`src/rtl/dpram_pkg.sv`:
```
// Shared types and helpers for the dual-port RAM family.
package dpram_pkg;

    // Result returned when a read and a write hit the same address on the same edge.
    typedef enum logic [0:0] {
        COLL_WRITE_FIRST = 1'b0,
        COLL_READ_FIRST  = 1'b1
    } coll_mode_e;

    // Deepest read pipeline the RAM wrappers support.
    localparam int MAX_READ_LATENCY = 2;

    // True when value is a non-zero power of two; such depths need no address range check.
    function automatic logic is_pow2(input int unsigned value);
        return (value != 32'd0) && ((value & (value - 32'd1)) == 32'd0);
    endfunction

endpackage

```
`src/rtl/sdpram_rd_pipe.sv`:
```
// Optional second read stage: registers data and valid, and is the output register
// when the RAM runs with two cycles of read latency.
module sdpram_rd_pipe #(
    parameter int Width = 32
) (
    input  logic             clk,
    input  logic             rst,
    input  logic [Width-1:0] i_data,
    input  logic             i_valid,
    output logic [Width-1:0] o_data,
    output logic             o_valid
);

    logic [Width-1:0] data_r;
    logic             valid_r;

    // Second stage register; data only moves with a valid beat so it holds while idle.
    always_ff @(posedge clk) begin
        if (rst) begin
            data_r  <= '0;
            valid_r <= 1'b0;
        end else begin
            valid_r <= i_valid;
            if (i_valid) begin
                data_r <= i_data;
            end
        end
    end

    assign o_data  = data_r;
    assign o_valid = valid_r;

endmodule

```
`src/rtl/sdpram_be.sv`:
```
// Single-clock simple dual-port RAM with byte-lane writes, a 1- or 2-cycle
// registered read path with valid strobe, and a selectable collision policy.
module sdpram_be
    import dpram_pkg::*;
#(
    parameter int         Depth         = 16,
    parameter int         Width         = 32,
    parameter int         ByteWidth     = 8,
    parameter int         ReadLatency   = 1,
    parameter coll_mode_e CollisionMode = COLL_WRITE_FIRST,
    localparam int        AddrWidth     = $clog2(Depth),
    localparam int        NumBytes      = Width / ByteWidth
) (
    input  logic                 clk,
    input  logic                 rst,
    input  logic                 i_wr_en,
    input  logic [AddrWidth-1:0] i_wr_addr,
    input  logic [NumBytes-1:0]  i_wr_be,
    input  logic [Width-1:0]     i_wr_data,
    input  logic                 i_rd_en,
    input  logic [AddrWidth-1:0] i_rd_addr,
    output logic [Width-1:0]     o_rd_data,
    output logic                 o_rd_valid
);

    // Reject configurations the storage and pipeline cannot represent.
    if (Width % ByteWidth != 0) begin : g_bad_width
        $fatal(1, "sdpram_be: Width must be a multiple of ByteWidth");
    end
    if (ReadLatency < 1 || ReadLatency > MAX_READ_LATENCY) begin : g_bad_latency
        $fatal(1, "sdpram_be: ReadLatency must be 1 or 2");
    end
    if (Depth < 2) begin : g_bad_depth
        $fatal(1, "sdpram_be: Depth must be at least 2");
    end

    logic [Width-1:0] mem_r [Depth];

    logic             wr_in_range_s;
    logic             rd_in_range_s;
    logic             wr_ok_s;
    logic             rd_ok_s;
    logic             collision_s;
    logic [Width-1:0] rd_word_s;

    logic [Width-1:0] rd_data_r;
    logic             rd_valid_r;

    // A power-of-two depth covers every encodable address, so no compare is needed.
    if (is_pow2(Depth)) begin : g_full_range
        assign wr_in_range_s = 1'b1;
        assign rd_in_range_s = 1'b1;
    end else begin : g_partial_range
        localparam logic [AddrWidth:0] DepthW = (AddrWidth + 1)'(Depth);
        assign wr_in_range_s = ({1'b0, i_wr_addr} < DepthW);
        assign rd_in_range_s = ({1'b0, i_rd_addr} < DepthW);
    end

    // Reset blocks both ports; out-of-range writes are silently dropped.
    assign wr_ok_s     = i_wr_en & ~rst & wr_in_range_s;
    assign rd_ok_s     = i_rd_en & ~rst;
    assign collision_s = wr_ok_s & rd_ok_s & rd_in_range_s & (i_wr_addr == i_rd_addr);

    // Build the read word: stored word, merged with enabled write lanes on a write-first collision.
    always_comb begin
        rd_word_s = '0;
        if (rd_in_range_s) begin
            rd_word_s = mem_r[i_rd_addr];
            if (collision_s && (CollisionMode == COLL_WRITE_FIRST)) begin
                for (int k = 0; k < NumBytes; k++) begin
                    if (i_wr_be[k]) begin
                        rd_word_s[k*ByteWidth +: ByteWidth] = i_wr_data[k*ByteWidth +: ByteWidth];
                    end else begin
                        rd_word_s[k*ByteWidth +: ByteWidth] = mem_r[i_rd_addr][k*ByteWidth +: ByteWidth];
                    end
                end
            end else begin
                rd_word_s = mem_r[i_rd_addr];
            end
        end else begin
            rd_word_s = '0;
        end
    end

    // Byte-lane write into the array; contents survive reset.
    always_ff @(posedge clk) begin
        if (wr_ok_s) begin
            for (int k = 0; k < NumBytes; k++) begin
                if (i_wr_be[k]) begin
                    mem_r[i_wr_addr][k*ByteWidth +: ByteWidth] <= i_wr_data[k*ByteWidth +: ByteWidth];
                end
            end
        end
    end

    // First read stage: captures the read word and strobes valid once per accepted read.
    always_ff @(posedge clk) begin
        if (rst) begin
            rd_data_r  <= '0;
            rd_valid_r <= 1'b0;
        end else begin
            rd_valid_r <= rd_ok_s;
            if (rd_ok_s) begin
                rd_data_r <= rd_word_s;
            end
        end
    end

    if (ReadLatency == 2) begin : g_two_stage
        sdpram_rd_pipe #(
            .Width (Width)
        ) u_rd_pipe (
            .clk     (clk),
            .rst     (rst),
            .i_data  (rd_data_r),
            .i_valid (rd_valid_r),
            .o_data  (o_rd_data),
            .o_valid (o_rd_valid)
        );
    end else begin : g_one_stage
        assign o_rd_data  = rd_data_r;
        assign o_rd_valid = rd_valid_r;
    end

endmodule
```
`config.mk`:
```
export PLATFORM = asap7
export DESIGN_NAME = sdpram_be
export DESIGN_NICKNAME = d
export VERILOG_FILES = /design/src/rtl/dpram_pkg.sv /design/src/rtl/sdpram_rd_pipe.sv /design/src/rtl/sdpram_be.sv
export SDC_FILE = /design/constraint.sdc
export NUM_CORES = 1
export LEC_CHECK = 0
export ABC_AREA = 1
export BUFFER_PORTS_ARGS = -buffer_cell BUFx2_ASAP7_75t_R
export CAP_MARGIN = 20
export CORE_MARGIN = 2
export CORE_UTILIZATION = 45
export CORNER = BC
export DETAILED_ROUTE_END_ITERATION = 16
export MAX_ROUTING_LAYER = M5
export SLEW_MARGIN = 20
export SYNTH_ARGS = -nofsm -noshare
export SYNTH_HDL_FRONTEND = slang
export SYNTH_SLANG_ARGS = --single-unit
```
`constraint.sdc`:
```
# times in ps, capacitances in fF
create_clock -name clk -period 250 [get_ports clk]
set_input_delay 25 -clock clk [delete_from_list [all_inputs] [get_ports clk]]
set_output_delay 25 -clock clk [all_outputs]
set_load 0.5 [all_outputs]
```
Word-level counts from Yosys, hierarchy flattened
Memory sizes are Yosys's and may differ from the RTL's.
Cells that the tools add are included.
- eq/ne operators: 1
- muxes and demuxes: 17
- bitwise logic cells: 5
- operator list (kind ; number):
    $mux W32 ; 1
    $mux W8 ; 4
    $mux W1 ; 12
    $and A1 B1 Y1 ; 4
    $eq A4 B4 Y1 ; 1
    $not A1 Y1 ; 1
- register bits after elaboration: 33
- RAM bits: 512
- input port bits: 48
- output and inout port bits: 33
- logic and storage cells: 26
- memories kept: 1
- memory list (name ; words ; bits a word ; rd ports ; clocked after memory_dff ; write ports ; line ; text):
    mem_r ; 16 ; 32 ; 1 ; 0 ; 1 ; sdpram_be.sv:37 ; logic [Width-1:0] mem_r [Depth];

Logic depth before layout (Yosys ltp)
Gate-level depths: netlist of the first run.
- word-level depth: 5
- gate-level depth with buffers: 12
- gate-level depth less buffers: 8

Least setup slack after synthesis of the first run
No wires, ideal clock.
- kind: input -> register
- start: input rst
- end: memory mem_r[8][26]
- library setup time: 15.1 ps
- arrival time: 172.8 ps
- required time: 234.9 ps
- setup slack: 62.1 ps
- stages: 9
- buffers on the path: 4
- cells stage by stage: BUFx6f INVx3 AND3x1 BUFx4f BUFx6f NAND2x1 BUFx3 NAND2x1 OA21x2
- cells in the longest elaborated chain, start to end: 4
- RTL lines (what ; line ; text):
    from (decl) ; sdpram_be.sv:15 ; input logic rst,
    $not A1 Y1 ; sdpram_be.sv:60 ; assign wr_ok_s = i_wr_en & ~rst & wr_in_range_s;
    $and A1 B1 Y1 ; sdpram_be.sv:60 ;
    $mux W1 ; sdpram_be.sv:87 ; if (wr_ok_s) begin
    $mux W1 (implied by the code) ; sdpram_be.sv:90 ; mem_r[i_wr_addr][k*ByteWidth +: ByteWidth] <= i_wr_data[k*ByteWidth +: ByteWidth];
    to (decl) ; sdpram_be.sv:37 ;
Every way passes these cells.

Worst setup path after layout of the first run
- start: input i_rd_addr[0]
- end: register rd_data_r[15] (netlist: o_rd_data[15])
- cells in the longest elaborated chain, start to end: 3
- elaborated cells between the ends (all ways): 5
- classes of those cells: eq/ne (1); mux (2); bitwise (1); memory (1)
- RTL lines (what ; line ; text):
    from (decl) ; sdpram_be.sv:21 ; input logic [AddrWidth-1:0] i_rd_addr,
    $mem_v2 Z16 W32 or $eq A4 B4 Y1 (tied branches) ; - ;
    $mux W8 or $and A1 B1 Y1 (tied branches) ; sdpram_be.sv:71, sdpram_be.sv:62 ;
    $mux W32 (*) ; sdpram_be.sv:69 ; if (collision_s && (CollisionMode == COLL_WRITE_FIRST)) begin
    to (signal assigned) ; sdpram_be.sv:104 ; rd_data_r <= rd_word_s;
    to (decl) ; sdpram_be.sv:46 ; logic [Width-1:0] rd_data_r;
Every way passes the cells marked *; elsewhere a longest branch is shown, timed or not.
A chain may end at the register's enable or synchronous reset.

==> summary.txt, run 1 <==
Run status
  • Result of the run: complete, no violations

Setup path
  • CP max-delay cell: NAND2x1
  • Crit path required time: around 310 ps
  • Crit path depth: 10
  • Worst path max stage delay: about 31 ps
  • Worst path cell trace: BUFx4, INVx3, BUFx6f, NAND2x1, AOI21x1, AOI21x1, NAND2x1, NAND2x1, OAI21x1, AOI21x1
  • Worst-path fanout max: 62
  • Arr. time, crit path: between 200 and 300 ps
  • Setup Crit Path Kind: input port to flip-flop
  • Startpoint types: input port
  • R2R Setup Slk: slightly above 100 ps
  • Crit path to: o_rd_data[15]
  • Crit Reg-Reg Startpoint: mem_r[5][3]
  • Top delay family on crit path: buffers and inverters
  • WP buf/inv: 3
  • CP endpoint kind: flip-flop
  • Crit path from: i_rd_addr[0]
  • Reg-to-reg endpoint: o_rd_data[3]
  • Worst r2r path cells: 8

CTS
  • Htree depth: 1
  • CTS tree: built
  • Reg clk slew, reported paths: 21 ps
  • Postcts setup bufs: 0
  • Cts hold-fix bufs: about 130
  • Worst-case clock buffer depth: 3
  • TritonCTS Sinks: between 500 and 600
  • TritonCTS buffer count: 30
  • Resize count post-CTS: 0
  • Clk Latency, worst-skew pair: between 80 and 90 ps
  • Root Buffer Master: BUFx8

Drt
  • Vias per Instance: ~7.3
  • Routed WL: approximately 9000 um
  • DR WL/cell: 2.45 um
  • Routed Antenna Nets: 0
  • DR pass1 iterations: 4
  • # DRC: 0
  • DR vias: between 20000 and 30000
  • Starting DRC count in detailed routing: about 380

Yosys
  • Yosys top cell by area: DFFHQNx1
  • Largest family of logic cells by synthesized area: compound AO/OA/AOI/OAI gates
  • Post-synthesis adder-cell area fraction: 0
  • Seq cells post-synth: approximately 550
  • Synth cell types: 21
  • Synth top area share: 0.394
  • Syn_nets: 3285
  • Syn avg cell area: 0.125 sq um
  • Async S/R FF share, synth: 0
  • Post-synthesis xor/xnor area fraction: 0.00174
  • Simple-gate share of the synthesized area: 0.233
  • Area fraction in compound gates after synthesis: 0.292
  • Post-synth top cells: 803 x NAND2x1, 545 x DFFHQNx1, 458 x OA21x2
  • Most common cell in the synthesized netlist: NAND2x1
  • Syn Inst Count: approximately 3200
  • Mapped cell area: approximately 400 sq um
  • Synth Warn #: 1
  • Seq/Total Area, Yosys: 0.394
  • Primary FF master, synth: DFFHQNx1
  • Leading post-synthesis cells by cell area: DFFHQNx1 39%, NAND2x1 17%, OA21x2 12%

STA
  • RSZ-0062 raised after global routing: false
  • Clk_skew: approximately 7.2 ps
  • Setup TNS: 0 ps
  • Worst Max-Slew Pin Slew: 162 ps
  • Tcrit/Tclk final: 0.779
  • Final slew viol count: 0
  • Setup violations, final: 0
  • Final hold vios: 0
  • Hold_ws: around 6.5 ps
  • Slew Limit Headroom: 0.494
  • Final min period: 195 ps
  • FMAX: about 5.1 GHz

GRT
  • Grt ovf: 0
  • Vias in the first global route: 24600
  • GRT M4 Usage: 0.0158
  • GR Layer Usage M3: 0.190
  • Grt M2 use: 0.229
  • GRT Total Usage: 0.120
  • Gr busiest metal: M2
  • Largest net degree at the start of global routing: 86
  • First-pass GRT wire length: between 10000 and 15000 um

Finish
  • Nets@finish: between 3000 and 4000
  • Ant. Diodes: 0
  • Share of layout cells above drive strength 1: 0.261
  • Syn-to-layout area delta: 7.42%

Place
  • GPL Wtd Cong: around 0.61
  • Hpwl dp: ~6000 um
  • PortBufs: 80

Floorplanning
  • Die area: 1150 sq um
  • Die Y: between 30 and 40 um
  • Starting Density: 0.455
  • Row count: 110
  • Ports: 81
  • Die Wd: between 30 and 40 um
  • Core Area: 887 sq um

Min path
  • Min-Delay Path Class: input port to flip-flop

Pwr
  • Pwr/cell area: about 20000 nW/um^2
  • LEAKAGE: approximately 270 nW
  • VDD IR max: 9120 uV

Run
  • MaxCap Viol Count: 0
## sequential cells by signal, summed over array words and instances (netlist names)
signal      flops
mem_r         512
o_rd_data      32
o_rd_valid      1
## how the worst min path moves through the flow
stage | to | start | slack [ps] | cells past startpoint
after global placement | mem_r[0][1] | mem_r[0][1] | 44 | 2
after detailed placement | mem_r[0][7] | mem_r[0][7] | 44 | 2
after CTS | mem_r[6][14] | i_wr_data[14] | 0.03 | 5
after floorplan | mem_r[14][23] | i_wr_data[23] | 31 | 1
final | mem_r[12][20] | i_wr_data[20] | 6 | 5
after global routing | o_rd_valid | rst | 1 | 5
## placed cells by master, fill, tap and decap left out, drive strengths merged
cell,netlist,final
BUF,225,383
AND2,25,25
DFFHQN,545,545
NOR3,4,4
XOR2,4,4
OA21,458,458
OAI21,96,96
AND3,8,8
AOI21,351,351
AO21,215,215
INV,283,287
NOR2,212,212
NAND2,811,811
## where the power goes
part / internal [mW] / leakage (nW) / switching (mW)
logic: 0.837 / 178 / 0.845
clock network: 1.46 / 13.1 / 1.21
registers: 3.99 / 79.5 / 0.269
total: 6.29 / 271 / 2.32
## kinds of logic (layout without fill, tap and decap cells)
kind of cell | count (synthesis) | in the layout
DFF | 545 | 545
buffers and inverters | 508 | 670
AOI/OAI and AO/OA | 1120 | 1120
xor gates and xnor gates | 4 | 4
and+or+nand+nor | 1060 | 1060
## metal layers
layer / wire length, um / vias to the layer above
M7: 0 / -
M1: - / 10600
M3: 4370 / 1036
M4: 611 / 109
M2: 3880 / 15200
M5: 135 / 0
M6: 0 / 0
## worst min-delay path, delay by kind of cell
family | cells | cell delay [ps]
compound gates | 1 | 19
buf+inv | 4 | 56
## stage by stage
stage	cell area (sq um)	setup slack [ps]	utilization	std cells	power, mW
after floorplan	403	62.1	-	3237	5.80
after global placement	410	15.1	0.462	3486	5.96
after detailed placement	410	12.1	0.462	3486	5.98
after CTS	433	72.2	0.488	3675	8.64
after global routing	433	64.0	0.488	3675	8.83
final	433	55.3	0.488	3675	8.61
## cell type report
cell class	count	area (sq um)
clock buffers	51	13.0
clock inverters	4	0.437
fillers	4619	454
inverters	283	12.5
multi-input cells	2184	212
flip-flops and latches	545	159
well taps	276	8.05
repair buffers	332	27.8
(Power assumes the default switching activity.)
==> run 2, diff against run 1 <==
--- a/config.mk
+++ b/config.mk
@@ -5,7 +5,7 @@
 export SDC_FILE = /design/constraint.sdc
 export NUM_CORES = 1
 export LEC_CHECK = 0
-export ABC_AREA = 1
+export ABC_AREA = 0
 export BUFFER_PORTS_ARGS = -buffer_cell BUFx2_ASAP7_75t_R
 export CAP_MARGIN = 20
 export CORE_MARGIN = 2
==> constraint.sdc (replaced) <==
# times in ps, capacitances in fF
create_clock -name clk -period 190 [get_ports clk]
set_input_delay 19 -clock clk [delete_from_list [all_inputs] [get_ports clk]]
set_output_delay 19 -clock clk [all_outputs]
set_load 0.5 [all_outputs]
==> summary.txt, run 2 <==
Finish
  • Most common cell after layout, fill and taps aside: AO21x1
  • Most frequent cells in the layout: 558 x AO21x1, 545 x DFFHQNx1, 345 x NOR2x1
  • Cell Count, Final, Fillers Out: around 3300
  • Max reg flops: 512
  • Final Core Density: 0.502
  • Multi-input combinational cell area: ~190 sq um
  • Register area: ~160 sq um
  • Nets@finish: slightly above 3000
  • Share of layout cells above drive strength 1: 0.342
  • Syn-to-layout area delta: 10.2%
  • Ant. Diodes: 0
  • Filler Cell Count: around 4200
  • Post-route design area: 413 sq um
  • Top reg by flops: mem_r

Pwr
  • LEAKAGE: approximately 260 nW
  • Pwr/cell area: around 29000 nW/um^2
  • Tot Pwr: roughly 12 mW
  • VDD IR max: 13800 uV

Drt
  • DR pass1 iterations: 5
  • Starting DRC count in detailed routing: between 700 and 800
  • DR WL/cell: about 2.7 um
  • Vias per Instance: a little under 8
  • # DRC: 0
  • Routed WL: between 8000 and 9000 um
  • Routed Antenna Nets: 0
  • DR vias: about 26000

GRT
  • Largest net degree at the start of global routing: 35
  • Grt ovf: 0
  • Vias in the first global route: ~23000
  • First-pass GRT wire length: between 10000 and 15000 um
  • GRT Total Usage: 0.126

Run
  • MaxCap Viol Count: 0

STA
  • Slew Limit Headroom: 0.781
  • Final min period: ~180 ps
  • Worst Max-Slew Pin Slew: around 70 ps
  • Final worst slack: between 10 and 15 ps
  • RSZ-0062 raised after global routing: false
  • FMAX: approximately 5.7 GHz
  • Final slew viol count: 0
  • Final hold vios: 0
  • Tcrit/Tclk final: 0.930
  • Clk_skew: 9.67 ps
  • Setup violations, final: 0

CTS
  • TritonCTS buffer count: 30
  • Resize count post-CTS: 0
  • CTS tree: built
  • Cts hold-fix bufs: 121
  • Root Buffer Master: BUFx8
  • Clk Latency, worst-skew pair: 82 ps
  • Htree depth: 1
  • Worst-case clock buffer depth: 3
  • Reg clk slew, reported paths: about 17 ps
  • Postcts setup bufs: 0
  • TritonCTS Sinks: 545

Yosys
  • Syn Inst Count: around 2800
  • Post-synth top cells: 558 x AO21x1, 545 x DFFHQNx1, 346 x NOR2x1
  • Seq/Total Area, Yosys: 0.424
  • Syn_nets: ~2900
  • Primary FF master, synth: DFFHQNx1
  • Synth cell types: 36
  • Synth Warn #: 1
  • Mapped cell area: 375 sq um
  • Syn avg cell area: 0.132 sq um
  • Yosys top cell by area: DFFHQNx1
  • Seq cells post-synth: around 550
  • Most common cell in the synthesized netlist: AO21x1
  • Synth top area share: 0.424
  • Leading post-synthesis cells by cell area: DFFHQNx1 42%, AO21x1 13%, NOR2x1 8.1%
  • Async S/R FF share, synth: 0

Setup path
  • Crit path required time: approximately 170 ps
  • Worst r2r path cells: 5
  • Startpoint types: flip-flop
  • CP endpoint kind: primary output
  • Arr. time, crit path: roughly 160 ps
  • Top delay family on crit path: flip-flops
  • Worst path cell trace: INVx1, BUFx2
  • Worst path max stage delay: approximately 43 ps
  • CP max-delay cell: DFFHQNx1
  • Worst-path fanout max: 2
  • WP buf/inv: 2
  • Setup Crit Path Kind: flip-flop to primary output
  • Crit path depth: 2

Place
  • Dpl ws: -16.9 ps
  • PortBufs: 80
  • Total placed cells including tap cells: roughly 3100
  • Hpwl dp: 6280 um
  • GPL Wtd Cong: about 0.63
  • Dpl cell area: roughly 390 sq um

Run status
  • Result of the run: complete, no violations

Floorplanning
  • Die Y: around 33 um
  • Row count: roughly 110
  • Die Wd: between 30 and 40 um
  • Ports: around 80
  • Core Area: between 800 and 900 sq um
  • Starting Density: 0.455
  • Die area: 1080 sq um

Min path
  • Min-Delay Path Class: input port to flip-flop
  • Hold path cells: 5
## run 2: path summary, 6_finish.rpt
kind	start	end	slack, ps
setup reg to reg	mem_r[5][14]	o_rd_data[14]	36
hold / removal	i_wr_data[9]	o_rd_data[9]	4
hold reg to reg	mem_r[15][10]	mem_r[15][10]	45
setup / recovery	o_rd_data[14]	o_rd_data[14]	13
## run 2: layout make-up
| type | instances | area share |
|---|---|---|
| Timing Repair Buffer | 402 | 0.0904 |
| Clock buffer | 50 | 0.0288 |
| Clock inverter | 3 | 0.00134 |
| Sequential cell | 545 | 0.384 |
| Multi-Input combinational cell | 1944 | 0.465 |
| Inverter | 108 | 0.0116 |
| Tap cell | 266 | 0.0188 |
## run 2: logic make-up after synthesis
logic type / Yosys count / share of synthesized area
AOI/OAI and AO/OA: 1002 / 0.286
and+or+nand+nor: 937 / 0.223
DFF: 545 / 0.424
buffers and inverters: 352 / 0.0644
xor gates and xnor gates: 5 / 0.00214
## run 2: power by group
| part | switching (mW) | total (mW) | leakage, nW | internal (mW) |
|---|---|---|---|---|
| logic | 1.05 | 2.65 | 172 | 1.59 |
| clock network | 1.55 | 3.29 | 11.9 | 1.75 |
| registers | 0.524 | 6.07 | 77.7 | 5.55 |
| total | 3.13 | 12.0 | 262 | 8.89 |
## run 2: per-stage QoR
stage / hold slack (ps) / TNS, ps
after floorplan: 22.6 / 0
after global placement: 44.5 / -402
after detailed placement: 44.4 / -572
after CTS: 0.346 / 0
after global routing: 0.789 / 0
final: 3.69 / 0
## run 2: worst min-delay path, delay by kind of cell
kind            cells  cell delay [ps]
compound gates      2               30
buf+inv             3               36
## run 2: layer usage
metal	vias up	part of all wire	wire length, um	global-route usage
M1	10100	-	-	-
M2	14400	0.42	3750	0.239
M3	1211	0.48	4320	0.200
M4	126	0.082	739	0.0167
M5	0	0.018	158	0.0126
M6	0	0	0	-
M7	-	0	0	-
==> run 3, diff against run 2 <==
--- a/config.mk
+++ b/config.mk
@@ -12,7 +12,6 @@
 export CORE_UTILIZATION = 45
 export CORNER = BC
 export DETAILED_ROUTE_END_ITERATION = 16
-export MAX_ROUTING_LAYER = M5
 export SLEW_MARGIN = 20
 export SYNTH_ARGS = -nofsm -noshare
 export SYNTH_HDL_FRONTEND = slang
==> summary.txt, run 3 (synthesis results as in run 2) <==
Setup path
  • Worst-path fanout max: 2
  • R2R Setup Slk: 36 ps
  • Crit path required time: between 150 and 200 ps
  • CP endpoint kind: primary output
  • Reg-to-reg endpoint: o_rd_data[19]
  • Arr. time, crit path: approximately 150 ps
  • Startpoint types: flip-flop
  • Crit Reg-Reg Startpoint: mem_r[5][19]
  • Worst r2r path cells: 5
  • Setup Crit Path Kind: flip-flop to primary output

Finish
  • Nets@finish: just over 3000
  • Most frequent cells in the layout: 558 x AO21x1, 545 x DFFHQNx1, 345 x NOR2x1
  • Post-route design area: slightly above 400 sq um
  • Final Core Density: 0.500
  • Top reg by flops: mem_r
  • Share of layout cells above drive strength 1: 0.337
  • Ant. Diodes: 0
  • Syn-to-layout area delta: 9.79%
  • Most common cell after layout, fill and taps aside: AO21x1
  • Max reg flops: 512

GRT
  • Largest net degree at the start of global routing: 72
  • First-pass GRT wire length: around 13000 um
  • Grt ovf: 0
  • Vias in the first global route: between 20000 and 25000
  • GRT Total Usage: 0.0975

STA
  • Setup TNS: 0 ps
  • FMAX: 5.79 GHz
  • Setup violations, final: 0
  • Slew Limit Headroom: 0.591
  • Tcrit/Tclk final: 0.909
  • RSZ-0062 raised after global routing: false
  • Worst Max-Slew Pin Slew: roughly 130 ps
  • Clk_skew: roughly 8.4 ps
  • Final min period: roughly 170 ps
  • Final slew viol count: 0
  • Final hold vios: 0

Floorplanning
  • Core Area: between 800 and 900 sq um
  • Die Y: 32.9 um
  • Row count: ~110
  • Starting Density: 0.455
  • Ports: a little over 80
  • Die area: approximately 1100 sq um
  • Die Wd: roughly 33 um

Place
  • PortBufs: 80
  • Dpl cell area: ~400 sq um
  • GPL Wtd Cong: 0.575
  • Hpwl dp: ~6200 um

Pwr
  • Part of the power in combinational logic: 0.217
  • VDD IR max: ~13000 uV
  • Pwr/cell area: just under 30000 nW/um^2
  • Switching Share: 0.258
  • LEAKAGE: ~260 nW
  • Clock power share: 0.286
  • Int Power: 9.04 mW
  • Switching pwr: between 3 and 4 mW
  • Sequential share of power: 0.497

CTS
  • Reg clk slew, reported paths: around 15 ps
  • Root Buffer Master: BUFx8
  • TritonCTS buffer count: 29
  • Postcts setup bufs: 0
  • TritonCTS Sinks: between 500 and 600
  • Htree depth: 1
  • CTS tree: built
  • Clk Latency, worst-skew pair: ~78 ps
  • Worst-case clock buffer depth: 3

Drt
  • DR WL/cell: between 2 and 3 um
  • Vias per Instance: between 7 and 8
  • Starting DRC count in detailed routing: between 700 and 800
  • Routed Antenna Nets: 0
  • DR pass1 iterations: 4
  • DR vias: 25900
  • Routed WL: 9070 um
  • # DRC: 0

Min path
  • Min-Delay Path Class: input port to flip-flop
  • Min-delay src: i_wr_data[11]
  • Hold worst-path end: mem_r[3][11]
  • Hold path cells: 4

Run status
  • Result of the run: complete, no violations

Run
  • MaxCap Viol Count: 0
-- run 3: cell types whose count changed in the layout (fill, tap and decap cells not counted), moves of 4 or more --
cell	previous run	this run
BUFx2	206	196
BUFx24	0	6
BUFx3	114	105
BUFx4f	9	4
BUFx6f	87	74
INVx3	5	9
-- run 3: what timing repair did --
item | CTS | global route
gates resized for setup | 0 | 0
hold buffers | 114 | 0
endpoints found under the hold margin | 536 | 0
-- run 3: cell type report --
type,count,area (sq um)
Inverter,108,4.81
Fill cell,4050,412
Multi-Input combinational cell,1944,192
Clock buffer,46,12.7
Timing Repair Buffer,375,35.0
Clock inverter,7,0.539
Sequential cell,545,159
Tap cell,266,7.76
-- run 3: critical path, cell delays in order, from the launching register on --
cell	delay, ps
DFFHQNx1	41
INVx1	17
BUFx2	17
-- run 3: worst max path at each step --
stage,startpoint,to,slack (ps),cells past startpoint
CTS,o_rd_data[28],o_rd_data[28],11,2
finish,o_rd_data[28],o_rd_data[28],17,2
detailed placement,i_rd_addr[0],o_rd_data[3],-11,8
floorplan,rst,mem_r[9][29],0.001,9
global route,o_rd_data[14],o_rd_data[14],11,2
global placement,rst,mem_r[14][29],-10,7
-- run 3: power by group through the flow --
stage	sequential [mW]	combinational [mW]	clock (mW)
2_1_floorplan	6.16	2.25	0
3_3_place_gp	6.20	2.54	0
3_5_place_dp	6.21	2.55	0
4_1_cts	6.07	2.64	3.51
5_1_grt	6.10	2.76	3.63
6_report	6.06	2.65	3.48
-- run 3: per-stage QoR --
| stage | hold WS (ps) | setup WS (ps) | std cells | total power, mW |
|---|---|---|---|---|
| finish | 3.29 | 17.3 | 3291 | 12.2 |
| floorplan | 22.6 | 0.00135 | 2841 | 8.40 |
| detailed placement | 44.5 | -11.0 | 3124 | 8.76 |
| global placement | 44.4 | -10.3 | 3124 | 8.74 |
| global route | 1.82 | 11.0 | 3291 | 12.5 |
| CTS | 0.183 | 11.4 | 3291 | 12.2 |
-- run 3: routing by layer --
metal  track usage  vias up  routed length (um)
M3           0.203     1316                4410
M4          0.0184      116                 777
M5          0.0114        2                 141
M6               0        0                   0
M2           0.239    14500                3730
M1               -     9998                   -
M7               0        -                   0
